<file path="src/rtl/glb_strm_f2g_packer.sv">
// glb_strm_f2g_packer: packs per-channel CGRA words into bank words and arbitrates them onto one GLB write port
module glb_strm_f2g_packer #(
  parameter int NUM_CH = 4,
  parameter int DATA_W = 16,
  parameter int PACK = 4,
  parameter int CNT_W = 16,
  parameter int ADDR_W = CNT_W,
  localparam int CH_W = NUM_CH > 1 ? $clog2(NUM_CH) : 1,
  localparam int BW = PACK * DATA_W
) (
  input  logic                     clk,
  input  logic                     reset,
  input  logic                     strm_start_pulse,
  input  logic [CNT_W-1:0]         cfg_num_words,
  input  logic [NUM_CH-1:0]        cfg_ch_en,
  input  logic [NUM_CH*DATA_W-1:0] data_f2g,
  input  logic [NUM_CH-1:0]        data_valid_f2g,
  output logic                     wr_en,
  input  logic                     wr_ready,
  output logic [CH_W-1:0]          wr_ch,
  output logic [ADDR_W-1:0]        wr_addr,
  output logic [BW-1:0]            wr_data,
  output logic [PACK-1:0]          wr_strb,
  output logic                     busy,
  output logic                     strm_f2g_interrupt,
  output logic                     overflow_err
);
  localparam int SLOT_W = PACK > 1 ? $clog2(PACK) : 1;
  typedef enum logic [1:0] {IDLE, RUN, DRAIN, DONE} state_t;
  state_t state;
  logic [CNT_W-1:0] num_words;
  logic [NUM_CH-1:0] ch_en, take, cmpl, acc, load, pend_v, pend_nxt, fin;
  logic [CNT_W-1:0] cnt [NUM_CH];
  logic [SLOT_W-1:0] slot [NUM_CH];
  logic [ADDR_W-1:0] addr [NUM_CH], pa_n [NUM_CH], pend_addr [NUM_CH];
  logic [BW-1:0] pack [NUM_CH], pk_n [NUM_CH], pd_n [NUM_CH], pend_data [NUM_CH];
  logic [PACK-1:0] strb [NUM_CH], st_n [NUM_CH], ps_n [NUM_CH], pend_strb [NUM_CH];
  logic [CH_W-1:0] last_g, gnt, idx;
  logic found, start, degen;
  assign start = state == IDLE && strm_start_pulse;
  assign degen = cfg_num_words == '0 || cfg_ch_en == '0;
  // A completing pack may refill its pending slot in the same cycle the old entry is accepted
  always_comb begin
    for (int c = 0; c < NUM_CH; c++) begin
      take[c] = state == RUN && ch_en[c] && cnt[c] < num_words && data_valid_f2g[c];
      cmpl[c] = take[c] && (slot[c] == SLOT_W'(PACK - 1) || cnt[c] + CNT_W'(1) == num_words);
      acc[c] = wr_en && wr_ready && wr_ch == CH_W'(c);
      load[c] = cmpl[c] && (!pend_v[c] || acc[c]);
      fin[c] = !ch_en[c] || cnt[c] == num_words;
      for (int k = 0; k < PACK; k++) begin
        pk_n[c][k*DATA_W +: DATA_W] = slot[c] == SLOT_W'(k) ? data_f2g[c*DATA_W +: DATA_W] : pack[c][k*DATA_W +: DATA_W];
        st_n[c][k] = strb[c][k] | (slot[c] == SLOT_W'(k));
      end
      pd_n[c] = load[c] ? pk_n[c] : pend_data[c];
      ps_n[c] = load[c] ? st_n[c] : pend_strb[c];
      pa_n[c] = load[c] ? addr[c] : pend_addr[c];
    end
    pend_nxt = (pend_v & ~acc) | load;
  end
  always_comb begin
    gnt = last_g;
    found = 1'b0;
    idx = last_g;
    for (int i = 0; i < NUM_CH; i++) begin
      idx = idx == CH_W'(NUM_CH - 1) ? '0 : idx + CH_W'(1);
      if (!found && pend_nxt[idx]) begin
        gnt = idx;
        found = 1'b1;
      end
    end
  end
  always_ff @(posedge clk) begin
    if (reset) begin
      state <= IDLE;
      num_words <= '0;
      ch_en <= '0;
      pend_v <= '0;
      last_g <= CH_W'(NUM_CH - 1);
      wr_en <= 1'b0;
      wr_ch <= '0;
      wr_addr <= '0;
      wr_data <= '0;
      wr_strb <= '0;
      busy <= 1'b0;
      strm_f2g_interrupt <= 1'b0;
      overflow_err <= 1'b0;
      for (int c = 0; c < NUM_CH; c++) begin
        cnt[c] <= '0;
        slot[c] <= '0;
        addr[c] <= '0;
        pack[c] <= '0;
        strb[c] <= '0;
        pend_data[c] <= '0;
        pend_strb[c] <= '0;
        pend_addr[c] <= '0;
      end
    end else begin
      pend_v <= pend_nxt;
      for (int c = 0; c < NUM_CH; c++) begin
        pend_data[c] <= pd_n[c];
        pend_strb[c] <= ps_n[c];
        pend_addr[c] <= pa_n[c];
        if (start) begin
          cnt[c] <= '0;
          slot[c] <= '0;
          addr[c] <= '0;
          pack[c] <= '0;
          strb[c] <= '0;
        end else if (take[c]) begin
          cnt[c] <= cnt[c] + CNT_W'(1);
          slot[c] <= cmpl[c] ? '0 : slot[c] + SLOT_W'(1);
          pack[c] <= cmpl[c] ? '0 : pk_n[c];
          strb[c] <= cmpl[c] ? '0 : st_n[c];
          addr[c] <= cmpl[c] ? addr[c] + ADDR_W'(1) : addr[c];
        end
      end
      if (!wr_en || wr_ready) begin
        wr_en <= |pend_nxt;
        if (|pend_nxt) begin
          wr_ch <= gnt;
          last_g <= gnt;
          wr_addr <= pa_n[gnt];
          wr_data <= pd_n[gnt];
          wr_strb <= ps_n[gnt];
        end
      end
      if (|(cmpl & pend_v & ~acc)) overflow_err <= 1'b1;
      case (state)
        IDLE: if (strm_start_pulse) begin
          num_words <= cfg_num_words;
          ch_en <= cfg_ch_en;
          overflow_err <= 1'b0;
          busy <= 1'b1;
          state <= degen ? DONE : RUN;
          strm_f2g_interrupt <= degen;
        end
        RUN: if (&fin) state <= DRAIN;
        DRAIN: if (pend_v == '0) begin
          state <= DONE;
          strm_f2g_interrupt <= 1'b1;
        end
        default: begin
          state <= IDLE;
          busy <= 1'b0;
          strm_f2g_interrupt <= 1'b0;
        end
      endcase
    end
  end
endmodule

</file>
<file path="config.mk">
export PLATFORM = ihp-sg13g2
export DESIGN_NAME = glb_strm_f2g_packer
export DESIGN_NICKNAME = d
export VERILOG_FILES = /design/src/rtl/glb_strm_f2g_packer.sv
export SDC_FILE = /design/constraint.sdc
export NUM_CORES = 2
export LEC_CHECK = 0
export BUFFER_PORTS_ARGS = -buffer_cell sg13g2_buf_4
export CORE_ASPECT_RATIO = 0.75
export CORE_MARGIN = 20
export CORE_UTILIZATION = 50
export CTS_CLUSTER_DIAMETER = 40
export DETAILED_ROUTE_END_ITERATION = 10
export PLACE_DENSITY = 0.8
export SLEW_MARGIN = 10
export SYNTH_ARGS = -nofsm -noshare
export SYNTH_HDL_FRONTEND = slang
export SYNTH_SLANG_ARGS = --single-unit
</file>
<file path="constraint.sdc">
create_clock -name clk -period 2.4 [get_ports clk]
set_input_delay 0.12 -clock clk [delete_from_list [all_inputs] [get_ports clk]]
set_output_delay 0.12 -clock clk [all_outputs]
set_load 0.02 [all_outputs]
</file>
==> results.sh <==
export IMPL_synth_comb_area_leader="simple AND/OR/NAND/NOR gates"
export IMPL_hold_violations=0
export IMPL_violations="fanout limit, setup timing"
export IMPL_fin_ws_ps=-603.4
export IMPL_cts_num_sinks=862
export IMPL_drt_wl_total_um=289800
export IMPL_antenna_found_initial=0
export IMPL_grt_usage_pct=14.93
export IMPL_gp_congestion=0.5749
export IMPL_worst_pin_slew_ps=499.0
export IMPL_min_to="num_words[11]"
export IMPL_synth_seq_cells=862
export IMPL_synth_ff_type="dfrbpq_1"
export IMPL_cap_violations=0
export IMPL_clock_fmax_ghz=0.3330
export IMPL_drt_pass1_iter_count=5
export IMPL_hold_path_depth=3
export IMPL_fin_nets=7475
export IMPL_cts_root_buf="buf_16"
export IMPL_clk_pin_slew_ps=30
export IMPL_cp_end_kind="flop"
export IMPL_r2r_end="wr_data[33]"
export IMPL_arrival_ps=3290
export IMPL_reg2reg_slack_ps=-600
export IMPL_route_detailed_drc=0
export IMPL_pin_count=182
export IMPL_synth_cells=5371
export IMPL_area_growth_pct=37.06
export IMPL_fin_util_pct=69.54
export IMPL_coreArea_mm2=0.1706
export IMPL_htree_num_levels=5
export IMPL_timing_final_crit_share_pct=125.1
export IMPL_overflow=0
export IMPL_fin_setup_tns_ps=-71230
export IMPL_fin_cells=7484
export IMPL_cp_max_fo=8
export IMPL_min_path_type="in -> reg"
export IMPL_syn_area_mm2=0.08653
export IMPL_post_route_min_period_ps=3003
export IMPL_rows=94
export IMPL_drive_above_1_share_pct=18.20
export IMPL_synth_compound_area_share_pct=15.55
export IMPL_hp_start="reset"
export IMPL_critPathKind="reg -> reg"
export IMPL_cts_tree="done"
export IMPL_rsz0062_at_grt="true"
export IMPL_grt_pass1_vias=45334
export IMPL_synth_avg_cell_area_um2=16.11
export IMPL_synth_mux_area_fraction_pct=4.479
export IMPL_fin_skew_ps=16.49
export IMPL_yosysSeqAreaShare_pct=48.80
export IMPL_grt_max_degree=17
export IMPL_via_count=51642
export IMPL_synth_xor_area_share_pct=1.292
export IMPL_p_per_area_mw_per_mm2=353.2
export IMPL_dp_hpwl_um=181300
export IMPL_r2r_start="cnt[0][57]"
export IMPL_clk_latency_ps=420
export IMPL_clk_path_buf_depth=4
export IMPL_numCtsBuffers=195
export IMPL_drv_fanout=1
export IMPL_dp_cells=6887
export IMPL_place_area_mm2=0.09936
export IMPL_critPathRequiredTime_ps=2690
export IMPL_setup_viol=420
export IMPL_viasPerCell=6.900
export IMPL_status="finished, violations left"
export IMPL_finalHoldWorstSlack_ps=165.0
export IMPL_cp_start_kind="flop"
export IMPL_finalMaxSlewViolations=0
export IMPL_drtIter0Drc=6360
export IMPL_synth_cell_types=39
export IMPL_start_util_pct=50.74
export IMPL_fp_dieH_um=400.3
export IMPL_port_buffer_count=181
export IMPL_power_leakage_nw=4513
export IMPL_post_drt_wl_per_cell_um=38.72
export IMPL_fp_dieW_um=520.4
export IMPL_ant_nets=0
export IMPL_fin_area_mm2=0.1186
export IMPL_ir_drop_uv=8496
export IMPL_grt_pass1_wl_um=359400
export IMPL_slew_headroom_pct=80.10
export IMPL_rr_worst_depth=21
export IMPL_taps=0
export IMPL_dieArea_mm2=0.2083
export IMPL_ys_warn_count=1
export IMPL_n_antenna_cell=0
export IMPL_synth_simple_gate_area_share_pct=19.43
## cells in the final DEF (no fill, tap or decap), types with 88 or more instances in the layout
cell,count
tiehi,862
dfrbpq_1,835
buf_1,775
o21ai_1,453
nand2_1,343
inv_1,332
nor2_1,329
buf_16,289
a21oi_1,285
and2_1,263
buf_4,263
buf_2,261
a22oi_1,233
nand3_1,218
buf_8,217
mux2_1,174
a21o_1,173
nor2b_1,170
a21oi_2,119
nand2b_1,91
and3_1,88
## metal layers
metal	global-route usage [%]	routed length [µm]	vias up	part of all wire [%]
Metal5	0.2062	3969	-	1.4
Metal1	-	-	22118	-
Metal3	25.06	122300	4932	42
Metal2	33.21	121700	24259	42
Metal4	2.174	41850	333	14
## kinds of logic after synthesis
kind of cell | Yosys count
buffers and inverters | 1012
AOI/OAI and AO/OA | 1329
other | 1
muxes | 196
and+or+nand+nor | 1894
xor gates and xnor gates | 77
DFF | 862
## synthesized netlist by cell type (27+ instances only)
| master | instances | area [µm²] |
|---|---|---|
| nor4_1 | 33 | 359.3 |
| a221oi_1 | 63 | 914.5 |
| nand4_1 | 69 | 751.2 |
| or2_1 | 27 | 244.9 |
| dfrbpq_1 | 862 | 42230 |
| nor3_1 | 105 | 952.6 |
| buf_1 | 322 | 2337 |
| a22oi_1 | 233 | 2528 |
| a21oi_1 | 403 | 3656 |
| xnor2_1 | 31 | 450.0 |
| nand3_1 | 218 | 1978 |
| nand2b_1 | 95 | 861.8 |
| nor2b_1 | 177 | 1606 |
| buf_2 | 218 | 1978 |
| and3_1 | 95 | 1207 |
| nand2_1 | 365 | 2649 |
| inv_1 | 315 | 1715 |
| buf_4 | 86 | 1248 |
| nor2_1 | 365 | 2649 |
| a21o_1 | 176 | 2235 |
| buf_8 | 66 | 1557 |
| o21ai_1 | 453 | 4110 |
| mux2_1 | 180 | 3266 |
| xor2_1 | 46 | 667.7 |
| and2_1 | 270 | 2449 |
## worst max-delay path by stage
stage | from | cells after the start | endpoint | slack [ps]
2_1_floorplan | cnt[0][54] | 20 | wr_data[49] | 80
3_3_place_gp | cnt[0][45] | 16 | wr_data[33] | -200
3_5_place_dp | num_words[4] | 16 | wr_data[37] | -340
4_1_cts | cnt[0][16] | 18 | wr_data[33] | -190
5_1_grt | cnt[0][57] | 21 | wr_data[33] | -640
6_report | cnt[0][57] | 21 | wr_data[33] | -600
## power breakdown
part / switching (W) / internal, W / total (W)
Clock: 0.00611 / 0.0141 / 0.0202
Combinational: 0.00132 / 0.000806 / 0.00212
Sequential: 0.0000462 / 0.0196 / 0.0196
Total: 0.00747 / 0.0344 / 0.0419
## per-stage QoR
stage               power, W  setup WS (ps)
floorplan            0.02073          80.21
global placement     0.02132         -203.3
detailed placement   0.02136         -339.9
CTS                  0.04104         -188.5
global route         0.04237         -637.2
finish               0.04189         -603.4
## what timing repair did
action,in CTS,in global routing
endpoints found under the setup margin,264,593
pin swaps,169,267
resized for setup,269,493
hold buffers,86,0
hold endpoints to repair,216,0
cloned,0,0
setup buffers,81,171
## critical path: stages (launching register included)
cell and delay (ps):
dfrbpq_1 190, buf_2 130, buf_2 130, nor2b_1 160
a21oi_1 90, o21ai_1 230, a21o_1 190, a221oi_1 60
buf_2 140, or2_1 140, buf_2 100, buf_8 90
a221oi_1 200, buf_2 170, buf_1 100, a21oi_2 110
nor2_2 90, buf_8 110, buf_8 100, buf_1 120
nand2_1 120, nand3_1 90
## layout make-up
cell class,count,area [µm²]
Fill cell,6434,51950
Sequential cell,862,42280
Multi-Input combinational cell,3496,36470
Timing Repair Buffer,1650,20990
Clock buffer,241,10450
Tie cell,862,6256
Inverter,316,1722
Clock inverter,57,433.6
## flip-flops by register name, indices dropped and copies added (netlist names), 2 cells and up
signal	flops
pend_addr	64
strb	16
pack	256
pend_data	256
pend_strb	16
addr	64
num_words	16
wr_addr	16
wr_data	64
wr_strb	4
ch_en	4
wr_ch	2
state	2
cnt	64
last_g	2
pend_v	4
slot	8
No activity file was read; power rests on OpenSTA's default activity.
